--- src/rtl/uart_pkg.sv ---
// Shared UART definitions: receiver state encoding and default frame sizing,
// used by both the receive and transmit paths.
package uart_pkg;

  localparam int UART_DEF_CLKS_PER_BIT = 16;
  localparam int UART_DEF_DATA_BITS    = 8;

  typedef enum logic [2:0] {
    IDLE,
    START,
    DATA,
    PARITY,
    STOP
  } uart_rx_state_t;

endpackage

--- src/rtl/uart_bit_sync.sv ---
// Two-flop synchronizer for a single asynchronous input. RST_VAL sets the
// value both flops take in reset, which should match the line's idle level.
module uart_bit_sync #(
  parameter logic RST_VAL = 1'b1
) (
  input  logic clk,
  input  logic rst,
  input  logic d,
  output logic q
);

  logic meta;

  // Two-stage capture of the asynchronous input into the clk domain.
  always_ff @(posedge clk or posedge rst) begin
    if (rst) begin
      meta <= RST_VAL;
      q    <= RST_VAL;
    end else begin
      meta <= d;
      q    <= meta;
    end
  end

endmodule

--- src/rtl/uart_rx.sv ---
// UART receiver: start-edge detect, mid-bit sampling with a clock-divider
// counter, optional parity, and one-cycle result pulses issued one cycle
// after the stop-bit sample.
//
//   state  | meaning
//   IDLE   | waiting for a falling edge on the synchronized line
//   START  | half a bit into the start bit, confirm it is still low
//   DATA   | sample DATA_BITS data bits at mid-bit, LSB first
//   PARITY | sample the parity bit and latch a mismatch
//   STOP   | sample the stop bit, then hand the decision to the output stage
module uart_rx
  import uart_pkg::*;
#(
  parameter int CLKS_PER_BIT = UART_DEF_CLKS_PER_BIT,
  parameter int DATA_BITS    = UART_DEF_DATA_BITS,
  parameter int PARITY_EN    = 0,
  parameter int PARITY_ODD   = 0
) (
  input  logic                 clk,
  input  logic                 rst,
  input  logic                 rx_serial,
  output logic [DATA_BITS-1:0] rx_data,
  output logic                 rx_valid,
  output logic                 rx_frame_err,
  output logic                 rx_parity_err,
  output logic                 rx_busy
);

  localparam int CW = $clog2(CLKS_PER_BIT);
  localparam int BW = $clog2(DATA_BITS + 1);

  localparam logic [CW-1:0] HALF_M1  = CW'(CLKS_PER_BIT / 2 - 1);
  localparam logic [CW-1:0] FULL_M1  = CW'(CLKS_PER_BIT - 1);
  localparam logic [BW-1:0] LAST_BIT = BW'(DATA_BITS - 1);

  uart_rx_state_t       state;
  logic [CW-1:0]        clk_cnt;
  logic [BW-1:0]        bit_idx;
  logic [DATA_BITS-1:0] shreg;
  logic                 rx_s;
  logic                 rx_prev;
  logic                 fall;
  logic                 par_err;
  logic                 stop_hit;
  logic                 stop_bit;

  uart_bit_sync #(.RST_VAL(1'b1)) u_sync (
    .clk (clk),
    .rst (rst),
    .d   (rx_serial),
    .q   (rx_s)
  );

  assign fall    = rx_prev & ~rx_s;
  assign rx_busy = (state != IDLE);

  // Previous synchronized line value for falling-edge detection.
  always_ff @(posedge clk or posedge rst) begin
    if (rst) rx_prev <= 1'b1;
    else     rx_prev <= rx_s;
  end

  // Frame sequencing: bit timing, data shift, parity latch, stop sample.
  always_ff @(posedge clk or posedge rst) begin
    if (rst) begin
      state    <= IDLE;
      clk_cnt  <= '0;
      bit_idx  <= '0;
      shreg    <= '0;
      par_err  <= 1'b0;
      stop_hit <= 1'b0;
      stop_bit <= 1'b1;
    end else begin
      stop_hit <= 1'b0;
      case (state)
        IDLE: begin
          if (fall) begin
            state   <= START;
            clk_cnt <= '0;
          end
        end
        START: begin
          if (clk_cnt == HALF_M1) begin
            clk_cnt <= '0;
            if (!rx_s) begin
              state   <= DATA;
              bit_idx <= '0;
              par_err <= 1'b0;
            end else begin
              state <= IDLE;
            end
          end else begin
            clk_cnt <= clk_cnt + 1'b1;
          end
        end
        DATA: begin
          if (clk_cnt == FULL_M1) begin
            clk_cnt <= '0;
            shreg   <= {rx_s, shreg[DATA_BITS-1:1]};
            if (bit_idx == LAST_BIT) state <= (PARITY_EN != 0) ? PARITY : STOP;
            else                     bit_idx <= bit_idx + 1'b1;
          end else begin
            clk_cnt <= clk_cnt + 1'b1;
          end
        end
        PARITY: begin
          if (clk_cnt == FULL_M1) begin
            clk_cnt <= '0;
            par_err <= ((^shreg) ^ rx_s) != (PARITY_ODD != 0);
            state   <= STOP;
          end else begin
            clk_cnt <= clk_cnt + 1'b1;
          end
        end
        STOP: begin
          if (clk_cnt == FULL_M1) begin
            clk_cnt  <= '0;
            stop_hit <= 1'b1;
            stop_bit <= rx_s;
            // Leaving at mid stop bit gives half a bit to catch the next start.
            state    <= IDLE;
          end else begin
            clk_cnt <= clk_cnt + 1'b1;
          end
        end
        default: state <= IDLE;
      endcase
    end
  end

  // Result stage: one-cycle pulses and data load from the stop decision.
  always_ff @(posedge clk or posedge rst) begin
    if (rst) begin
      rx_data       <= '0;
      rx_valid      <= 1'b0;
      rx_frame_err  <= 1'b0;
      rx_parity_err <= 1'b0;
    end else begin
      rx_valid      <= 1'b0;
      rx_frame_err  <= 1'b0;
      rx_parity_err <= 1'b0;
      if (stop_hit) begin
        if (stop_bit && !par_err) begin
          rx_valid <= 1'b1;
          rx_data  <= shreg;
        end
        if (!stop_bit) rx_frame_err  <= 1'b1;
        if (par_err)   rx_parity_err <= 1'b1;
      end
    end
  end

endmodule

--- config.mk ---
export PLATFORM = ihp-sg13g2
export DESIGN_NAME = uart_rx
export DESIGN_NICKNAME = d
export VERILOG_FILES = /design/src/rtl/uart_pkg.sv /design/src/rtl/uart_bit_sync.sv /design/src/rtl/uart_rx.sv
export SDC_FILE = /design/constraint.sdc
export NUM_CORES = 1
export LEC_CHECK = 0
export BUFFER_PORTS_ARGS = -buffer_cell sg13g2_buf_2
export CELL_PAD_IN_SITES_DETAIL_PLACEMENT = 1
export CELL_PAD_IN_SITES_GLOBAL_PLACEMENT = 2
export CORE_MARGIN = 25
export CORE_UTILIZATION = 35
export DETAILED_ROUTE_END_ITERATION = 8
export PLACE_DENSITY = 0.7
export REMOVE_ABC_BUFFERS = 1
export SETUP_SLACK_MARGIN = 0.02
export SLEW_MARGIN = 25
export SYNTH_ARGS = -nofsm -noshare
export SYNTH_HDL_FRONTEND = slang
export SYNTH_SLANG_ARGS = --single-unit
--- constraint.sdc ---
create_clock -name clk -period 2 [get_ports clk]
set_clock_uncertainty 0.2 [all_clocks]
set_input_delay 0.5 -clock clk [delete_from_list [all_inputs] [get_ports clk]]
set_output_delay 0.5 -clock clk [all_outputs]
set_load 0.1 [all_outputs]
==> results of run 1 <==
[Yosys cell counts (all sizes together)]
master | count | area, sq um
nand3b | 1 | 12.7
a221oi | 1 | 14.5
dfrbpq | 36 | 1760
xnor2 | 6 | 87.1
nand3 | 8 | 72.6
a22oi | 3 | 32.5
nand2b | 3 | 27.2
and2 | 3 | 27.2
mux2 | 16 | 301
xor2 | 2 | 29.0
inv | 10 | 54.4
nor2b | 4 | 36.3
nor2 | 7 | 50.8
nor3 | 6 | 61.7
and3 | 1 | 12.7
nand4 | 2 | 21.8
buf | 7 | 76.2
a21oi | 9 | 81.6
or3 | 2 | 27.2
o21ai | 14 | 127
nand2 | 9 | 68.9
[worst register-to-register path, stage delays in order, from the launching register on]
cell,delay (ns)
dfrbpq_1,0.25
nand4_1,0.19
nor3_2,0.25
buf_1,0.25
mux2_2,0.23
[kinds of logic (layout without fill, tap and decap cells)]
logic type,Yosys count,after routing,share of synthesized area [%]
simple gates,46,46,14.0
buf+inv,17,49,4.37
compound gates,27,27,8.56
mux,16,16,10.1
xor+xnor,8,8,3.89
flops,36,36,59.1
[cell usage in the layout, fill, tap and decap left out, types with 3 or more instances in the layout]
cell type / count
a22oi_1: 3
buf_2: 15
xnor2_1: 6
mux2_1: 10
nand2_1: 8
mux2_2: 6
nor3_1: 5
nand3_1: 8
nor2_1: 7
buf_1: 11
and2_1: 3
nand2b_1: 3
nor2b_1: 4
inv_1: 14
o21ai_1: 14
a21oi_1: 9
buf_4: 9
dfrbpq_1: 36
[flip-flops by register name, summed over array words and instances (netlist names)]
signal         cells
stop_bit           1
clk_cnt            4
state              3
shreg              8
rx_frame_err       1
u_sync.q           1
stop_hit           1
rx_valid           1
bit_idx            4
rx_parity_err      1
par_err            1
rx_prev            1
rx_data            8
u_sync.meta        1
[through the flow]
step                utilization [%]  setup slack [ns]  instances  instance area, sq um
floorplan                         -             0.458        143                  2910
global placement               37.6             0.551        169                  3130
detailed placement             37.6             0.511        169                  3130
CTS                            39.4             0.383        182                  3280
global route                   39.4             0.329        182                  3280
finish                         39.4             0.393        182                  3280
[final timing paths]
path,to,slack (ns)
min,u_sync.q$_DFF_PP1_,0.00002
max,rx_busy,0.39
min in group asynchronous,u_sync.q$_DFF_PP1_,0.37
min reg2reg,u_sync.q$_DFF_PP1_,0.00002
max reg2reg,shreg[4]$_DFFE_PP0P_,0.51
max in group asynchronous,rx_data[3]$_DFFE_PP0P_,0.77
[power by group through the flow]
stage | combinational, mW | clock, mW | sequential (mW)
global placement | 0.251 | 0 | 1.14
floorplan | 0.177 | 0 | 1.14
finish | 0.251 | 0.339 | 1.14
detailed placement | 0.252 | 0 | 1.15
global route | 0.284 | 0.381 | 1.15
CTS | 0.254 | 0.351 | 1.14
[area by class of cell]
type / count / area, sq um
multi-input cells: 97 / 1090
inverters: 10 / 54.4
clock inverters: 4 / 21.8
repair buffers: 26 / 216
fillers: 584 / 5040
flip-flops and latches: 36 / 1760
clock buffers: 9 / 131
[per-layer routing]
layer   routed length (um)  track usage [%]
Metal2                2700             9.18
Metal3                2060             5.43
Metal5                   0                0
Metal4                  34                0
==> flow_metrics.tcl, run 1 <==
set metrics [dict create \
    cts_tree "done" \
    power_leakage_nw 310 \
    drtPass1Iterations 4 \
    worst-path-stages 2 \
    cp-startpoint "state[1]$_DFFE_PP0P_" \
    slew_violations 0 \
    gr-total-overflow 0 \
    grt_max_degree 9 \
    grt_pass1_wl_um 7700 \
    fin_total_pwr_mw 1.73 \
    seq_power_share_pct 65.9 \
    crit_type "flop to primary output" \
    nNetsFinal 183 \
    p_comb_share_pct 14.5 \
    drv_fanout 0 \
    grt_usage_pct 3.54 \
    start_util_pct 35.9 \
    reg2reg_depth 4 \
    avgViaCountPerCell 6.18 \
    cp-start-kind "flop" \
    max_cap_violations 0 \
    drcViolationCount 0 \
    clock_sinks 36 \
    cts_resized 0 \
    final.setup.tns_ns 0 \
    rows 24 \
    die_x_um 142 \
    num_vias 1124 \
    critPathRequiredTime_ns 1.30 \
    grt_pass1_vias 1212 \
    p_sw_share_pct 22.6 \
    cts_setup_buffers 0 \
    num_antenna_cells 0 \
    clk_pin_slew_ns 0.04 \
    worstHoldStart "u_sync.meta$_DFF_PP1_" \
    wire_per_inst_um 26.3 \
    ir_drop_mv 3.62 \
    clockBufferDepth 2 \
    cpMaxStageDelayCell "dfrbpq_1" \
    numCtsBuffers 9 \
    max_clock_freq_mhz 622 \
    p_sw_mw 0.390 \
    gp_congestion 0.502 \
    numPortBuffers 14 \
    pwr-share-clk_pct 19.6 \
    die_height_um 142 \
    ys_warn_count 1 \
    tap_cells 0 \
    drive_gt1_share_pct 18.1 \
    relSlewSlack_pct 89.8 \
    hp-class "flop to flop" \
    slowest_delay_ns 0.23 \
    clk-insertion-delay-late_ns 0.22 \
    drt_first_iter_violations 72 \
    intPower_mw 1.34 \
    fp.dieArea_sq_um 20300 \
    dpl.hpwl_um 3530 \
    hold_path_depth 0 \
    fin_hold_ws_ns 0.0000195 \
    clock_tree.root_cell "buf_4" \
    syn2layout_area_growth_pct 9.78 \
    num_io_pins 15 \
    holdBufCountCts 0 \
    arrival_ns 0.91 \
    powerDensity_nw_per_um2 527 \
    rsz0062_at_grt "no" \
    synth_area_per_cell_sq_um 19.9 \
    yosys_register_bits 36 \
    antenna_found_initial 0 \
    syn_area_sq_um 2990 \
    seq_area_frac_synth_pct 59.1 \
    outcome "finished, final reports clean" \
    cp_num_buf_inv 1 \
    crit_chain "or3_1 > buf_2" \
    yosysUniqueCellTypes 28 \
    timing.rr.start "clk_cnt[3]$_DFFE_PP0P_" \
    finalSetupViolCount 0 \
    path_delay_family "flip-flops" \
    critPathMaxFanout 6 \
    cts_max_level 3 \
    finalHoldViolations 0 \
    coreArea_sq_um 8320 \
    worst_slew_pin_slew_ns 0.255 \
    critPathCaptureType "primary output" \
    layout_min_cycle_time_ns 1.61 \
    antenna_left 0 \
    synth_cells 150 \
    wl_um 4790 \
    period_share_pct 80.3 \
]
No activity file was read; power rests on OpenSTA's default activity.
==> run 2, diff against run 1 <==
--- a/config.mk
+++ b/config.mk
@@ -5,13 +5,14 @@
 export SDC_FILE = /design/constraint.sdc
 export NUM_CORES = 1
 export LEC_CHECK = 0
+export ABC_AREA = 1
 export BUFFER_PORTS_ARGS = -buffer_cell sg13g2_buf_2
 export CELL_PAD_IN_SITES_DETAIL_PLACEMENT = 1
 export CELL_PAD_IN_SITES_GLOBAL_PLACEMENT = 2
 export CORE_MARGIN = 25
 export CORE_UTILIZATION = 35
 export DETAILED_ROUTE_END_ITERATION = 8
-export PLACE_DENSITY = 0.7
+export PLACE_DENSITY = 0.73
 export REMOVE_ABC_BUFFERS = 1
 export SETUP_SLACK_MARGIN = 0.02
 export SLEW_MARGIN = 25
==> constraint.sdc (replaced) <==
create_clock -name clk -period 1.53 [get_ports clk]
set_clock_uncertainty 0.2 [all_clocks]
set_input_delay 0.3825 -clock clk [delete_from_list [all_inputs] [get_ports clk]]
set_output_delay 0.3825 -clock clk [all_outputs]
set_load 0.1 [all_outputs]
==> flow_metrics.tcl, run 2 <==
set metrics [dict create \
    tap_cells 0 \
    yosys-top-cells-count "dfrbpq_1, nand2_1, inv_1" \
    final.setup.tns_ns 0 \
    worst_slew_pin_slew_ns 0.218 \
    worstHoldStart "rx_serial" \
    p_comb_share_pct 14.0 \
    ys_warn_count 1 \
    gr-total-overflow 0 \
    metal4_wirelength_um 10 \
    syn2layout_area_growth_pct 14.2 \
    drcViolationCount 0 \
    cp-start-kind "flop" \
    gp_congestion 0.488 \
    post_synth_main_area_contributors "dfrbpq_1, nand2_1, inv_1, a21oi_1, o21ai_1" \
    clock_tree.root_cell "buf_4" \
    antenna_left 0 \
    layout_commonest_cell "dfrbpq_1" \
    p_sw_share_pct 21.1 \
    reg2reg_depth 7 \
    die_x_um 141 \
    die_height_um 141 \
    p_sw_mw 0.448 \
    hp-class "input pin to flop" \
    pwr-share-clk_pct 20.5 \
    syn_area_sq_um 2890 \
    finalHoldViolations 0 \
    start_util_pct 36.9 \
    num_vias 1247 \
    r2r_end "bit_idx[2]$_DFFE_PP0P_" \
    ir_drop_mv 9.48 \
    crit_chain "nor2_1 > nand2_2 > buf_4" \
    fp.dieArea_sq_um 19900 \
    synth_top_area_cell "dfrbpq_1" \
    clockBufferDepth 2 \
    cp-startpoint "state[0]$_DFFE_PP0P_" \
    fin_total_pwr_mw 2.12 \
    cpMaxStageDelayCell "dfrbpq_1" \
    metal2_length_um 2630 \
    dr_wl_metal3_um 2180 \
    yosysTopAreaCellShare_pct 60.9 \
    antenna_found_initial 0 \
    synth_area_per_cell_sq_um 16.5 \
    drt_first_iter_violations 74 \
    dpl.hpwl_um 3720 \
    clk_pin_slew_ns 0.04 \
    max_cap_violations 0 \
    highest_layer "Metal5" \
    numCtsBuffers 9 \
    slew_violations 0 \
    cts_tree "done" \
    max_clock_freq_mhz 719 \
    nNetsFinal 215 \
    yosys_register_bits 36 \
    power_leakage_nw 276 \
    cts_max_level 3 \
    slowest_delay_ns 0.23 \
    grt_pass1_vias 1352 \
    num_antenna_cells 0 \
    powerDensity_nw_per_um2 641 \
    grt_pass1_wl_um 8090 \
    r2r_setup_slack_ns 0.19 \
    synthFlopType "dfrbpq_1" \
    seq_area_frac_synth_pct 60.9 \
    yosysUniqueCellTypes 22 \
    num_io_pins 15 \
    drv_fanout 0 \
    largestRegisters "rx_data (8), shreg (8)" \
    intPower_mw 1.67 \
    rows 23 \
    yosysMostFrequentCell "dfrbpq_1" \
    relSlewSlack_pct 91.3 \
    timing.rr.start "state[2]$_DFFE_PP0P_" \
    drive_gt1_share_pct 16.4 \
    avgViaCountPerCell 5.83 \
    clk-insertion-delay-late_ns 0.22 \
    critPathRequiredTime_ns 0.95 \
    clock_sinks 36 \
    coreArea_sq_um 7850 \
    grt_usage_pct 3.70 \
    period_share_pct 90.9 \
    hold_path_depth 2 \
    drtPass1Iterations 4 \
    crit_type "flop to primary output" \
    seq_power_share_pct 65.5 \
    synth_cells 175 \
    outcome "finished, final reports clean" \
    wire_per_inst_um 22.5 \
    arrival_ns 0.81 \
    critPathCaptureType "primary output" \
    grt_max_degree 9 \
    whs_endpoint "u_sync.meta$_DFF_PP1_" \
    layout_min_cycle_time_ns 1.39 \
    wl_um 4820 \
    mostFrequentLayoutCells "dfrbpq_1, nand2_1, inv_1" \
    finalSetupViolCount 0 \
    rsz0062_at_grt "no" \
    critPathMaxFanout 5 \
    numPortBuffers 14 \
]
==> run 2: cell types whose count changed after synthesis, moves of 3 or more <==
cell and delta:
mux2_1 -10, buf_1 -3, a21oi_1 +6, nand2_1 +27, nor2_1 +7, mux2_2 -6
inv_1 +18, nor3_1 -4, and2_1 -3
==> run 2: layout make-up <==
cell class,count,area (sq um)
clock buffer,9,131
clock inverter,4,21.8
fill,573,4540
inverter,29,160
multi-input combinational,108,954
sequential,36,1760
timing repair buffer,28,274
==> run 2: worst max-delay path by stage <==
stage,to,depth (start not counted)
floorplan,bit_idx[0]$_DFFE_PP0P_,1
global placement,rx_busy,3
detailed placement,bit_idx[2]$_DFFE_PP0P_,8
CTS,rx_busy,3
global route,state[0]$_DFFE_PP0P_,7
finish,rx_busy,3
==> run 2: worst max-delay path: cells and delay by family, from the launching register on <==
kind	cells	cell delay (ns)
flip-flops	1	0.23
AND/OR/NAND/NOR	2	0.21
buffers and inverters	1	0.15
==> run 2: stage by stage <==
stage / hold slack, ns / std cells / setup WS, ns / instance area, sq um / util (%)
after floorplan: -0.0164 / 173 / 0.114 / 2880 / -
after global placement: -0.0135 / 198 / 0.247 / 3120 / 39.7
after detailed placement: -0.0141 / 198 / 0.220 / 3120 / 39.7
after CTS: 0.0625 / 212 / 0.0378 / 3290 / 41.9
after global routing: 0.0457 / 214 / 0.0661 / 3300 / 42.1
final: 0.0675 / 214 / 0.140 / 3300 / 42.1
==> run 2: cell families after synthesis <==
logic type                share of synthesized area, %
xor gates and xnor gates                          2.01
DFF                                               60.9
AOI/OAI and AO/OA                                 11.3
buffers and inverters                             6.08
and+or+nand+nor                                   19.6
==> run 2: timing repair <==
action,CTS,global route
setup buffers,0,2
resized for setup,1,0
hold buffers,1,0
hold endpoints to repair,1,0
pin swaps,0,1
setup endpoints to repair,1,1
gates cloned,0,0
==> run 2: power groups by stage <==
stage / logic (mW) / registers [mW] / clock network (mW)
2_1_floorplan: 0.210 / 1.39 / 0
3_3_place_gp: 0.262 / 1.40 / 0
3_5_place_dp: 0.276 / 1.40 / 0
4_1_cts: 0.286 / 1.39 / 0.453
5_1_grt: 0.330 / 1.39 / 0.500
6_report: 0.296 / 1.39 / 0.435
==> run 2: metal layers <==
| layer | track usage, % | up-vias |
|---|---|---|
| Metal5 | 0 | - |
| Metal4 | 0 | 2 |
| Metal3 | 5.89 | 4 |
| Metal2 | 9.28 | 575 |
| Metal1 | - | 666 |
==> run 3, diff against run 2 <==
--- a/config.mk
+++ b/config.mk
@@ -5,14 +5,13 @@
 export SDC_FILE = /design/constraint.sdc
 export NUM_CORES = 1
 export LEC_CHECK = 0
-export ABC_AREA = 1
 export BUFFER_PORTS_ARGS = -buffer_cell sg13g2_buf_2
 export CELL_PAD_IN_SITES_DETAIL_PLACEMENT = 1
 export CELL_PAD_IN_SITES_GLOBAL_PLACEMENT = 2
 export CORE_MARGIN = 25
 export CORE_UTILIZATION = 35
 export DETAILED_ROUTE_END_ITERATION = 8
-export PLACE_DENSITY = 0.73
+export PLACE_DENSITY = 0.7
 export REMOVE_ABC_BUFFERS = 1
 export SETUP_SLACK_MARGIN = 0.02
 export SLEW_MARGIN = 25
==> flow_metrics.tcl, run 3 (synthesized netlist as in run 1, its figures left out) <==
set metrics [dict create \
    outcome "finished, final reports clean" \
    ir_drop_mv 3.20 \
    critPathCaptureType "primary output" \
    die_height_um 142 \
    numCtsBuffers 9 \
    wl_um 4760 \
    start_util_pct 35.9 \
    critPathRequiredTime_ns 0.95 \
    drt_first_iter_violations 91 \
    cts_setup_buffers 0 \
    clockBufferDepth 2 \
    drtPass1Iterations 4 \
    largestRegisters "rx_data (8), shreg (8)" \
    dpl.hpwl_um 3590 \
    cts_max_level 3 \
    period_share_pct 93.0 \
    finalSetupViolCount 0 \
    num_antenna_cells 0 \
    syn2layout_area_growth_pct 11.2 \
    antenna_left 0 \
    fin_total_pwr_mw 2.26 \
    preCtsSetupSlack_ns 0.180 \
    antenna_found_initial 0 \
    metal2_length_um 2610 \
    power_leakage_nw 311 \
    drv_fanout 0 \
    clock_sinks 36 \
    gr-total-overflow 0 \
    max_clock_freq_mhz 703 \
    cts_tree "done" \
    clk_pin_slew_ns 0.04 \
    rsz0062_at_grt "no" \
    nFillCells 570 \
    avgViaCountPerCell 5.98 \
    die_x_um 142 \
    coreArea_sq_um 8320 \
    grt_pass1_vias 1265 \
    slew_violations 0 \
    arrival_ns 0.84 \
    grt_pass1_wl_um 8040 \
    crit_type "flop to primary output" \
    multiInputGateArea_sq_um 1090 \
    mostFrequentLayoutCells "dfrbpq_1, buf_1, inv_1, o21ai_1, buf_2" \
    layout_commonest_cell "dfrbpq_1" \
    r2r_setup_slack_ns 0.18 \
    finalHoldViolations 0 \
    clk-insertion-delay-late_ns 0.22 \
    seq_area_sq_um 1760 \
    setup_ws_ns 0.107 \
    tap_cells 0 \
    metal4_wirelength_um 29 \
    max_cap_violations 0 \
    gp_congestion 0.501 \
    num_vias 1112 \
    grt_max_degree 9 \
    rows 24 \
    final_core_util_pct 39.9 \
    drcViolationCount 0 \
    hp-class "input pin to flop" \
    clock_tree.root_cell "buf_4" \
    powerDensity_nw_per_um2 681 \
    nNetsFinal 187 \
    drive_gt1_share_pct 17.2 \
    numPortBuffers 14 \
    critPathMaxFanout 6 \
    fp.dieArea_sq_um 20300 \
    grt_usage_pct 3.66 \
    dr_wl_metal3_um 2110 \
    num_io_pins 15 \
    relSlewSlack_pct 90.1 \
    cp-start-kind "flop" \
    worst_slew_pin_slew_ns 0.248 \
    wire_per_inst_um 25.6 \
    layout_min_cycle_time_ns 1.42 \
]
run 3: cell types whose count changed in the layout (fill, tap and decap cells not counted), sizes merged, moves of 4 or more:
cell and change:
nand2 -29, inv -19, a21oi -8, nor2 -9, mux2 +16, nor3 +4
run 3: where the power goes:
part	total [mW]	internal (mW)	switching, mW
clock	0.436	0.223	0.213
sequential	1.48	1.41	0.0767
combinational	0.344	0.127	0.217
total	2.26	1.76	0.506
run 3: timing repair:
action	in CTS	in global routing
hold buffers	1	0
setup endpoints to repair	0	1
endpoints found under the hold margin	1	0
resized for setup	0	1
run 3: layout make-up:
type	instances	area share, %
clock buffers	9	3.93
repair buffers	30	7.76
flip-flops and latches	36	53.1
multi-input cells	97	32.9
inverters	10	1.64
clock inverters	4	0.656
run 3: metrics by stage:
step / hold WS, ns / setup TNS (ns) / std cells / area, sq um
final: 0.0694 / 0 / 186 / 3320
after global routing: 0.0387 / 0 / 186 / 3320
after CTS: 0.0589 / 0 / 186 / 3310
after detailed placement: -0.00955 / 0 / 172 / 3150
after global placement: -0.0132 / 0 / 172 / 3150
after floorplan: -0.0164 / -0.0123 / 143 / 2910
run 3: per-layer routing:
layer | vias to the layer above | share of wire, % | track usage (%)
Metal4 | 0 | 0.61 | 0
Metal2 | 497 | 55 | 9.46
Metal3 | 4 | 44 | 5.62
Metal1 | 611 | - | -
Metal5 | - | 0 | 0
run 3: worst paths after layout:
| path | from | end | cells after the start |
|---|---|---|---|
| setup / recovery | state[1]$_DFFE_PP0P_ | rx_busy | 2 |
| hold / removal | rx_serial | u_sync.meta$_DFF_PP1_ | 2 |
| setup reg to reg | clk_cnt[3]$_DFFE_PP0P_ | shreg[7]$_DFFE_PP0P_ | 6 |
| hold reg to reg | stop_hit$_DFF_PP0_ | rx_parity_err$_DFF_PP0_ | 1 |
| max in group asynchronous | rst | bit_idx[0]$_DFFE_PP0P_ | 3 |
| min in group asynchronous | rst | shreg[7]$_DFFE_PP0P_ | 2 |
run 3: worst max-delay path, cell delays in order, from the launching register on:
cell	delay (ns)
dfrbpq_1	0.22
or3_1	0.23
buf_4	0.17
